File: config.mk
export PLATFORM = asap7
export DESIGN_NAME = mod_n_updown_counter
export DESIGN_NICKNAME = d
export VERILOG_FILES = /design/src/rtl/mod_n_updown_counter.sv
export SDC_FILE = /design/constraint.sdc
export NUM_CORES = 1
export LEC_CHECK = 0
export ABC_AREA = 1
export BUFFER_PORTS_ARGS = -buffer_cell BUFx2_ASAP7_75t_R
export CAP_MARGIN = 40
export CORE_AREA = 1 1 5.1 5.3
export CORNER = TC
export CTS_BUF_LIST = BUFx4_ASAP7_75t_R
export DETAILED_ROUTE_END_ITERATION = 8
export DIE_AREA = 0 0 6.1 6.3
export PLACE_DENSITY = 0.52
export SETUP_SLACK_MARGIN = 10.0
export SYNTH_ARGS = -nofsm -noshare
export SYNTH_HDL_FRONTEND = slang
export SYNTH_SLANG_ARGS = --single-unit
File: constraint.sdc
# times in ps, capacitances in fF
create_clock -name clk -period 250 [get_ports clk]
set_clock_uncertainty 10 [all_clocks]
set_input_delay 25 -clock clk [delete_from_list [all_inputs] [get_ports clk]]
set_output_delay 25 -clock clk [all_outputs]
set_load 5 [all_outputs]
File: src/rtl/mod_n_updown_counter.sv
// mod_n_updown_counter
// Modulo-MODULUS up/down counter with count enable, synchronous parallel
// load (clamped to the count range), Mealy terminal-count output z and a
// sticky wrap flag ovf. Stages cascade by wiring z of one stage to x of the
// next.
//
// Build option: define COUNTER_SATURATE_EN to make the counter stop at the
// terminal value instead of wrapping. z and ovf keep their meaning; load and
// reset are unaffected. The default build (macro undefined) wraps.
module mod_n_updown_counter #(
  parameter int WIDTH   = 2,
  parameter int MODULUS = 4
) (
  input  logic             clk,
  input  logic             rst_n,
  input  logic             x,
  input  logic             up,
  input  logic             load,
  input  logic [WIDTH-1:0] d,
  input  logic             clr_ovf,
  output logic [WIDTH-1:0] q,
  output logic             z,
  output logic             ovf
);

  // Reject a modulus outside 2..2**WIDTH at elaboration time.
  generate
    if ((WIDTH < 1) || (MODULUS < 2) ||
        (longint'(MODULUS) > (longint'(1) << WIDTH))) begin : g_bad_param
      $error("mod_n_updown_counter: MODULUS=%0d out of range for WIDTH=%0d",
             MODULUS, WIDTH);
    end
  endgenerate

  // Highest legal count, held one bit wider than q so that MODULUS-1 and the
  // increment of it are both representable when MODULUS == 2**WIDTH.
  localparam logic [WIDTH:0] LP_TOP = (WIDTH+1)'(MODULUS - 1);
  localparam logic [WIDTH:0] LP_ONE = (WIDTH+1)'(1);

  // Narrow a WIDTH+1 bit value onto the count range; anything above the top
  // of the range becomes the top, which is also how an oversized load clamps.
  function automatic logic [WIDTH-1:0] clamp_to_range(input logic [WIDTH:0] v);
    logic [WIDTH:0] c;
    c = (v > LP_TOP) ? LP_TOP : v;
    return c[WIDTH-1:0];
  endfunction

  logic [WIDTH-1:0] r_q;
  logic             r_ovf;

  logic [WIDTH:0]   w_q_ext;
  logic [WIDTH:0]   w_d_ext;
  logic [WIDTH:0]   w_inc;
  logic [WIDTH:0]   w_dec;
  logic [WIDTH:0]   w_term;
  logic [WIDTH:0]   w_next;
  logic             w_at_top;
  logic             w_at_zero;
  logic             w_z;

  assign w_q_ext   = {1'b0, r_q};
  assign w_d_ext   = {1'b0, d};
  assign w_inc     = w_q_ext + LP_ONE;
  assign w_dec     = w_q_ext - LP_ONE;
  assign w_at_top  = (w_q_ext == LP_TOP);
  assign w_at_zero = (w_q_ext == '0);

  // Terminal value depends on direction; z is combinational from x, up,
  // load and the registered count, so a cascade sees it in the same cycle.
  always_comb begin
    w_term = up ? LP_TOP : '0;
    w_z    = x & ~load & (w_q_ext == w_term);
  end

  // Next count: load beats counting, direction applies on the same edge.
  always_comb begin
    w_next = w_q_ext;
    if (load) begin
      w_next = w_d_ext;
    end else if (x) begin
      if (up) begin
`ifdef COUNTER_SATURATE_EN
        w_next = w_at_top ? LP_TOP : w_inc;
`else
        w_next = w_at_top ? '0 : w_inc;
`endif
      end else begin
`ifdef COUNTER_SATURATE_EN
        w_next = w_at_zero ? '0 : w_dec;
`else
        w_next = w_at_zero ? LP_TOP : w_dec;
`endif
      end
    end
  end

  // Count register; asynchronous reset returns to zero immediately.
  always_ff @(posedge clk or negedge rst_n) begin
    if (!rst_n) begin
      r_q <= '0;
    end else begin
      r_q <= clamp_to_range(w_next);
    end
  end

  // Sticky wrap flag: a terminal-count event wins over a clear request.
  always_ff @(posedge clk or negedge rst_n) begin
    if (!rst_n) begin
      r_ovf <= 1'b0;
    end else if (w_z) begin
      r_ovf <= 1'b1;
    end else if (clr_ovf) begin
      r_ovf <= 1'b0;
    end
  end

  assign q   = r_q;
  assign z   = w_z;
  assign ovf = r_ovf;

endmodule

After elaboration in Yosys (flattened, before gate mapping)
Index checks and enable logic that the tools add are counted.
- bits in registers: 3
- output and inout bits: 4
- logic and storage cells: 21
- input bits: 8
- reductions and logical operators: 2
- $add $sub $neg: 2
- mux-type cells: 9
- order comparisons: 1
- bitwise logic cells: 3
- equality and inequality tests: 2
- operator list (cell ; count):
    $mux W3 ; 5
    $mux W2 ; 2
    $add A2 B1 Y3 const B ; 1
    $gt A3 B2 Y1 const B ; 1
    $logic_not A3 Y1 ; 1
    $sub A2 B1 Y3 const B ; 1
    $and A1 B1 Y1 ; 2
    $eq A2 B2 Y1 ; 1
    $eq A2 B2 Y1 const B ; 1
    $mux W1 ; 2
    $reduce_bool A2 Y1 ; 1
    $not A1 Y1 ; 1

Longest topological paths before layout
Gate-level depths: netlist of run 1.
- depth in word-level cells: 7
- gate-level depth with buffers: 4
- mapped depth without buffers: 4

Least setup slack after synthesis of run 1
OpenSTA, ideal clock, no wires.
- kind: flip-flop to output port
- from: reg r_q[0], in the netlist q[0]
- to: out z
- required time: 215.0 ps
- slack: 57.0 ps
- stages on the path, launching flop included: 4
- path buffers: 0
- arrival: 158.0 ps
- path through: DFFASRHQNx1 > XOR2x2 > NAND2x1 > NOR2x1
- longest elaborated chain between the ends: 2
- RTL lines (what ; line ; source):
    start, declared ; 48 ; logic [WIDTH-1:0] r_q;
    start signal, assigned ; 102 ; r_q <= clamp_to_range(w_next);
    $eq A2 B2 Y1 ; 72 ; w_z = x & ~load & (w_q_ext == w_term);
    $and A1 B1 Y1 ; 72 ;
    end, declared ; 22 ; output logic z,
Every way passes these cells.

Worst setup path after layout of run 1
Ends and elaborated chain as after synthesis.

==> results by group, run 1 <==
Setup path
  – Slowest cell on crit path: DFFASRHQNx1
  – Crit path launch type: flip-flop
  – Req. time, crit path: 215 ps
  – Crit-path cells: XOR2x2, NAND2x2, NOR2x1, BUFx3
  – Critical path class: flip-flop to output port
  – Crit path capture type: output port
  – CP bufs+invs: 1
  – Top cell family by delay on the critical path: flip-flops
  – Critical path fanouts, max: 2
  – Crit path DAT: between 150 and 200 ps
  – Crit-path max cell delay: 62 ps

Floorplanning
  – Row cnt: 15
  – Io pins: 12
  – Chip Height: between 6 and 7 um
  – Initial Util: 0.194
  – Core Area: 16.4 sq um
  – Die width: approximately 6.1 um
  – Die ar.: just under 40 sq um

Timing
  – Actual slew at the worst max-slew pin: slightly above 50 ps
  – RSZ-0062 raised after global routing: no
  – Final Max Tran Viols: 0
  – Min cycle time layout: 233 ps
  – Slew headroom: 0.839
  – Setup violation total in the final timing report: 0
  – Final Hold Viols: 0
  – Fmax: 4280 MHz
  – Setup Total Neg Slack: 0 ps
  – Period utilisation layout: 0.934

Final layout
  – # nets final: 59
  – Antenna cell count: 0
  – Share of cells above drive strength 1: 0.620
  – Syn-to-layout area delta: 92.2%
  – Filler Cell Count: 100
  – Fin util: 0.372
  – Final instance area: a little over 6 sq um

Synth
  – Number of synthesis warnings: 1
  – Netlist Area Pre-Place: approximately 3.2 sq um
  – Sequential element share of the synthesized area: 0.358
  – Post-synthesis cell type count: 14
  – Mapped Cells: 24
  – Largest family of logic cells by synthesized area: compound AO/OA/AOI/OAI gates
  – Post-synthesis adder-cell area fraction: 0
  – Synth Register Bits: 3
  – Complex-gate fraction of the synthesized area: 0.211
  – Post-synthesis simple-gate area fraction: 0.188
  – Synthesized area per cell: 0.132 sq um
  – Post-synthesis xor/xnor area fraction: 0.151

Pwr
  – Maximum VDD drop: approximately 2.9 mV
  – Leakage: about 4 nW
  – Sequential fraction of design power: 0.198
  – Clock power frac: 0.462
  – Psw: 0.0000219 W
  – Internal: approximately 0.000054 W
  – PwrDens: roughly 12000 nW/um^2
  – Logic gate share of total power: 0.340
  – Net Sw Frac: 0.287

Placed design
  – GPL Wtd Cong: around 0.46
  – Post-detail-place hpwl: 48.6 um
  – Port bufs: 11
  – Dpl cell area: 4.94 sq um

Routing
  – Routed Antenna Nets: 0
  – DRT Pass-1 Iters: 1
  – M3 routed WL: roughly 27 um
  – Via/cell ratio: around 3.7
  – Vias: 294
  – Drt drc: 0
  – Routed WL: around 66 um
  – Routed WL per cell: 0.825 um
  – WL M4: roughly 7 um
  – Detailed Route Iter0 Violations: 0
  – Max layer used: M5
  – M2 WL: 27 um

Clocking
  – Number of clock sinks: 3
  – Root buffer cell: BUFx4
  – CTS max path bufs: 2
  – CTS tree: done
  – CTS H-Tree Depth: 1
  – Clock transition at the registers of the reported paths: about 9.8 ps
  – Worst-skew pair later-pin latency: between 40 and 50 ps
  – CTS Buf Count: 3

Outcome
  – Status: finished clean

GRT
  – Gr usage total: 0.0243
  – Global-route wire length before repair: roughly 110 um
  – Pin count of the biggest net entering global routing: 5
  – Number of global-route vias before repair: 300
  – Gr ovfl total: 0

Worst hold path
  – Tightest Hold Check Type: input port to flip-flop

Flow run
  – Max-cap violations: 0
## worst reg2reg max path, stage by stage (launching register included)
cell,delay (ps)
DFFASRHQNx1,62
XOR2x2,38
BUFx3,22
NAND3x1,12
NAND2x1,13
AOI21x1,13
BUFx2,18
## cells in the mapped netlist
master	number	area, sq um
NOR2x1	2	0.175
OAI22x1	1	0.146
OAI21x1	2	0.233
AO21x1	2	0.175
INVx2	2	0.117
NAND3x1	1	0.160
DFFASRHQNx1	3	1.14
TIEHIx1	1	0.0437
AND2x2	1	0.0875
XNOR2x2	2	0.321
NAND2x1	2	0.175
INVx1	3	0.131
XOR2x2	1	0.160
AOI21x1	1	0.117
## metrics by stage
step | worst slack [ps] | hold slack (ps) | std cells | total power (W)
floorplan | 57.0 | -6.16 | 26 | 0.0000304
global placement | 39.0 | 8.69 | 67 | 0.0000364
detailed placement | 38.2 | 8.85 | 67 | 0.0000364
CTS | 10.1 | 4.84 | 80 | 0.0000762
global route | 10.5 | 6.32 | 80 | 0.0000791
finish | 16.6 | 4.47 | 80 | 0.0000763
## sequential cells by signal (all words and copies together), names as in the netlist
| name | cells |
|---|---|
| ovf | 1 |
| q | 2 |
## metal layers
metal	track usage	vias to the layer above
M1	-	122
M2	0.0462	150
M3	0.0374	16
M4	0.0183	6
M5	0.0207	0
M6	0	0
M7	0	-
## logic make-up (layout without fill, tap and decap cells)
group	Yosys count	in the layout
AND/OR/NAND/NOR	6	6
other	1	3
buffers and inverters	5	29
AO/OA/AOI/OAI	6	6
XOR/XNOR	3	3
flip-flops	3	3
## worst paths after layout
check                           start   end  slack [ps]  cells after the start
worst max register to register   q[0]  q[1]          46                      6
min in group asynchronous       rst_n   ovf           9                      4
worst min-delay path             load  q[0]           4                      3
worst min register to register    ovf   ovf          48                      1
max in group asynchronous       rst_n  q[1]         206                      4
worst max-delay path             q[0]     z          17                      4
## cells in the final DEF, fill, tap and decap left out
master and instances:
AND2x2 1, AO21x1 2, AOI21x1 1, BUFx2 17
BUFx3 3, BUFx4 4, DFFASRHQNx1 3, INVx1 3
INVx2 2, NAND2x1 1, NAND2x2 1, NAND3x1 1
NOR2x1 2, OAI21x1 2, OAI22x1 1, TIEHIx1 3
XNOR2x2 2, XOR2x2 1
## repair_timing
item,4_1_cts,5_1_grt
endpoints found under the setup margin,1,1
cloned,0,0
pin swaps,1,1
endpoints found under the hold margin,5,0
hold buffers,7,0
resized for setup,0,2
setup buffers,2,0
## cell type report
cell class,count,area [sq um],area share
multi-input combinational,15,1.81,0.296
timing repair buffer,20,1.50,0.246
sequential,3,1.14,0.186
tap,30,0.875,0.143
clock buffer,4,0.408,0.0668
inverter,5,0.248,0.0406
tie,3,0.131,0.0215
## power groups by stage
stage                     Sequential (W)  Clock [W]  Combinational, W
after floorplan                0.0000156          0         0.0000147
after global placement         0.0000159          0         0.0000205
after detailed placement       0.0000159          0         0.0000205
after CTS                      0.0000152  0.0000357         0.0000254
after global routing           0.0000153  0.0000367         0.0000271
final                          0.0000151  0.0000352         0.0000259
(Power assumes the default switching activity.)
==> inputs of run 2 (changes only) <==
- BUFFER_PORTS_ARGS: -buffer_cell BUFx2_ASAP7_75t_R -> unset
- DONT_BUFFER_PORTS: unset -> 1
- PLACE_DENSITY: 0.52 -> 0.46
==> results by group, run 2 (synthesis results as in run 1) <==
Routing
  – Via/cell ratio: between 3 and 4
  – Detailed Route Iter0 Violations: 0
  – Routed WL: roughly 63 um
  – Routed WL per cell: between 0.8 and 0.9 um
  – DRT Pass-1 Iters: 1
  – Routed Antenna Nets: 0
  – Vias: ~290
  – Drt drc: 0

Final layout
  – Commonest non-fill, non-tap cell in the layout: BUFx2
  – Max reg flops: 2
  – Share of cells above drive strength 1: 0.545
  – # nets final: between 50 and 60
  – Commonest non-fill, non-tap cells in the layout: 13 x BUFx2, 4 x BUFx4, 3 x INVx1, 3 x DFFASRHQNx1, 3 x TIEHIx1
  – Antenna cell count: 0
  – Syn-to-layout area delta: 75.7%

Setup path
  – Crit-path cells: XOR2x2, NAND2x1, NOR2x1
  – CP bufs+invs: 0
  – Slowest cell on crit path: DFFASRHQNx1
  – Crit-path max cell delay: approximately 60 ps
  – Crit path capture type: output port
  – Critical path fanouts, max: 2
  – Critical R2R Launch: q[0]
  – Critical path depth: 3
  – Critical Path Sink: z
  – Reg2Reg Setup Slack: between 40 and 50 ps
  – Top cell family by delay on the critical path: flip-flops
  – Worst r2r path cells: 6
  – Crit path launch type: flip-flop
  – Critical path class: flip-flop to output port
  – Critical path origin: q[0]
  – Crit path DAT: roughly 190 ps
  – Reg2Reg Capture Point: q[1]
  – Req. time, crit path: ~220 ps

GRT
  – Number of global-route vias before repair: just under 300
  – Pin count of the biggest net entering global routing: 5
  – Gr usage total: 0.0235
  – Gr ovfl total: 0
  – Global-route wire length before repair: 107 um

Timing
  – Fmax: between 4000 and 5000 MHz
  – Min cycle time layout: 229 ps
  – Setup Total Neg Slack: 0 ps
  – Slew headroom: 0.834
  – Final Max Tran Viols: 0
  – RSZ-0062 raised after global routing: no
  – Actual slew at the worst max-slew pin: between 50 and 60 ps
  – Hold WS: roughly 3.0 ps
  – Final Hold Viols: 0
  – Setup violation total in the final timing report: 0
  – Period utilisation layout: 0.916

Flow run
  – Max-cap violations: 0

Floorplanning
  – Core Area: approximately 16 sq um
  – Row cnt: 15
  – Die ar.: approximately 38 sq um
  – Io pins: 12
  – Initial Util: 0.194
  – Chip Height: 6.30 um
  – Die width: between 6 and 7 um

Clocking
  – Worst-skew pair later-pin latency: about 44 ps
  – Root buffer cell: BUFx4
  – CTS H-Tree Depth: 1
  – CTS Buf Count: 3
  – CTS max path bufs: 2
  – CTS tree: done
  – Clock transition at the registers of the reported paths: between 9 and 10 ps
  – Number of clock sinks: 3

Pwr
  – Maximum VDD drop: approximately 2.9 mV
  – Leakage: between 3 and 4 nW
  – PwrDens: about 13000 nW/um^2

Worst hold path
  – Tightest Hold Check Type: input port to flip-flop

Placed design
  – GPL Wtd Cong: about 0.46
  – Post-detail-place hpwl: around 50 um
  – Port bufs: 0

Outcome
  – Status: finished clean
==> run 2: changes by cell type in the layout (fill, tap and decap cells not counted), sizes merged <==
cell and change:
BUF -6
==> run 2: per-layer routing <==
layer,part of all wire,up-vias,routed length [um],GRT usage
M3,0.40,19,25,0.0399
M2,0.37,152,23,0.0400
M4,0.16,5,10,0.0195
M1,-,111,-,-
M6,0,0,0,0
M7,0,-,0,0
M5,0.063,0,4,0.0185
==> run 2: how the worst min path moves through the flow <==
stage / startpoint / end / cells past startpoint
floorplan: rst_n / ovf / 0
global placement: rst_n / ovf / 0
detailed placement: rst_n / ovf / 0
CTS: x / q[1] / 4
global route: x / q[1] / 4
finish: x / q[1] / 4
==> run 2: through the flow <==
| step | std cells | total power (W) | util | setup slack [ps] | area [sq um] |
|---|---|---|---|---|---|
| floorplan | 26 | 0.0000304 | - | 57.0 | 3.27 |
| global placement | 56 | 0.0000314 | 0.252 | 51.3 | 4.14 |
| detailed placement | 56 | 0.0000314 | 0.252 | 50.2 | 4.14 |
| CTS | 74 | 0.0000730 | 0.340 | 19.9 | 5.58 |
| global route | 74 | 0.0000750 | 0.340 | 16.8 | 5.58 |
| finish | 74 | 0.0000726 | 0.340 | 20.9 | 5.58 |
==> run 2: power breakdown <==
group | switching (W) | internal, W
clock network | 0.00000734 | 0.0000282
registers | 0.00000179 | 0.0000133
logic | 0.0000115 | 0.0000105
total | 0.0000206 | 0.0000520
==> run 2: what timing repair did <==
item / in CTS / in global routing
resized for setup: 0 / 0
endpoints found under the setup margin: 1 / 0
hold buffers: 13 / 0
setup buffers: 1 / 0
hold endpoints to repair: 6 / 0
==> run 2: worst reg2reg max path, stage delays in order, from the launching register on <==
cell and delay [ps]:
DFFASRHQNx1 59, BUFx3 25, XNOR2x2 36, OAI21x1 13
NAND2x1 12, AOI21x1 12, BUFx2 18
==> run 2: cell type report <==
class                   instances  area [sq um]
clock buffers                   4         0.408
repair buffers                 14          1.04
tie cells                       3         0.131
flip-flops and latches          3          1.14
fillers                        85          10.8
well taps                      30         0.875
multi-input cells              15          1.75
inverters                       5         0.248
==> inputs of run 3 (changes only) <==
- CAP_MARGIN: 40 -> unset
- CELL_PAD_IN_SITES_DETAIL_PLACEMENT: unset -> 0
- CELL_PAD_IN_SITES_GLOBAL_PLACEMENT: unset -> 1
- CORE_AREA: 1 1 5.1 5.3 -> 1.5 1.5 5.6 5.8
- DIE_AREA: 0 0 6.1 6.3 -> 0 0 7.1 7.3
- PLACE_DENSITY: 0.46 -> 0.53
==> results by group, run 3 (synthesis results as in run 1) <==
Worst hold path
  – Hold Path Stages: 4
  – Tightest Hold Check Type: input port to flip-flop

Clocking
  – CTS tree: done
  – CTS H-Tree Depth: 1
  – Root buffer cell: BUFx4
  – Worst-skew pair later-pin latency: between 40 and 50 ps
  – CTS max path bufs: 2
  – CTS Buf Count: 3
  – Clock transition at the registers of the reported paths: approximately 10 ps
  – Number of clock sinks: 3

Final layout
  – Max reg flops: 2
  – # nets final: 53
  – Antenna cell count: 0
  – Commonest non-fill, non-tap cell in the layout: BUFx2
  – Commonest non-fill, non-tap cells in the layout: 13 x BUFx2, 4 x BUFx4, 3 x INVx1, 3 x DFFASRHQNx1, 3 x TIEHIx1
  – Post-Layout Cell Count: 74
  – Syn-to-layout area delta: 75.7%
  – Share of cells above drive strength 1: 0.545

Setup path
  – Crit path DAT: 197 ps
  – Worst r2r path cells: 6
  – Critical path fanouts, max: 2
  – Crit path capture type: output port
  – Crit path launch type: flip-flop
  – Reg2Reg Setup Slack: around 44 ps
  – Req. time, crit path: about 220 ps
  – Critical path class: flip-flop to output port

GRT
  – Gr ovfl total: 0
  – Gr usage total: 0.0188
  – Number of global-route vias before repair: ~320
  – Global-route wire length before repair: ~120 um
  – Pin count of the biggest net entering global routing: 5

Floorplanning
  – Die ar.: roughly 52 sq um
  – Initial Util: 0.194
  – Io pins: 12
  – Die width: between 7 and 8 um
  – Core Area: roughly 16 sq um
  – Chip Height: roughly 7.3 um
  – Row cnt: 15

Routing
  – WL M4: around 6 um
  – Vias: 290
  – Routed Antenna Nets: 0
  – M2 WL: 27 um
  – DRT Pass-1 Iters: 1
  – Detailed Route Iter0 Violations: 0
  – Routed WL per cell: ~0.96 um
  – Routed WL: approximately 71 um
  – M3 routed WL: approximately 32 um
  – Via/cell ratio: 3.92
  – Drt drc: 0

Timing
  – Period utilisation layout: 0.929
  – Slew headroom: 0.827
  – Actual slew at the worst max-slew pin: ~55 ps
  – RSZ-0062 raised after global routing: no
  – Setup ws final: between 15 and 20 ps
  – Setup violation total in the final timing report: 0
  – Min cycle time layout: around 230 ps
  – Final Max Tran Viols: 0
  – Fmax: 4300 MHz
  – Final Hold Viols: 0
  – Setup Total Neg Slack: 0 ps

Placed design
  – Port bufs: 0
  – Post-detail-place hpwl: roughly 57 um
  – Place WS: 48.8 ps
  – GPL Wtd Cong: 0.458
  – Dpl cells: 56

Outcome
  – Status: finished clean

Pwr
  – Leakage: 3.46 nW
  – Maximum VDD drop: around 2.8 mV
  – PwrDens: roughly 13000 nW/um^2

Flow run
  – Max-cap violations: 0
==> run 3: metal layers <==
metal / vias up / global-route usage / part of all wire
M4: 8 / 0.00649 / 0.085
M1: 110 / - / -
M5: 0 / 0.0144 / 0.070
M6: 0 / 0 / 0
M3: 16 / 0.0391 / 0.45
M2: 156 / 0.0322 / 0.38
M7: - / 0 / 0
==> run 3: what timing repair did <==
item | CTS | global route
endpoints found under the setup margin | 1 | 0
endpoints found under the hold margin | 6 | 0
setup buffers | 1 | 0
hold buffers | 13 | 0
resized for setup | 0 | 0
==> run 3: final timing paths <==
kind                       startpoint   end
max                              q[0]     z
min                                 x  q[1]
max reg2reg                      q[0]  q[1]
min reg2reg                       ovf   ovf
max in group asynchronous       rst_n  q[0]
min in group asynchronous       rst_n   ovf
==> run 3: per-stage QoR <==
step	hold WS [ps]	area, sq um	power [W]	util
detailed placement	-6.10	4.14	0.0000316	0.252
finish	3.78	5.58	0.0000725	0.340
CTS	3.54	5.58	0.0000728	0.340
global placement	-6.10	4.14	0.0000315	0.252
global route	5.44	5.58	0.0000745	0.340
floorplan	-6.16	3.27	0.0000304	-
==> run 3: power by group <==
part           switching, W  internal (W)
Combinational     0.0000115     0.0000105
Sequential       0.00000192     0.0000133
Clock            0.00000705     0.0000282
Total             0.0000205     0.0000520
==> run 3: cell type report <==
type | instances | area [sq um]
sequential | 3 | 1.14
inverter | 5 | 0.248
fill | 87 | 10.8
tap | 30 | 0.875
multi-input combinational | 15 | 1.75
clock buffer | 4 | 0.408
tie | 3 | 0.131
timing repair buffer | 14 | 1.04
==> run 3: worst max-delay path, cell delays in order, from the launching register on <==
cell,delay (ps)
DFFASRHQNx1,63
XOR2x2,43
NAND2x1,15
NOR2x1,31
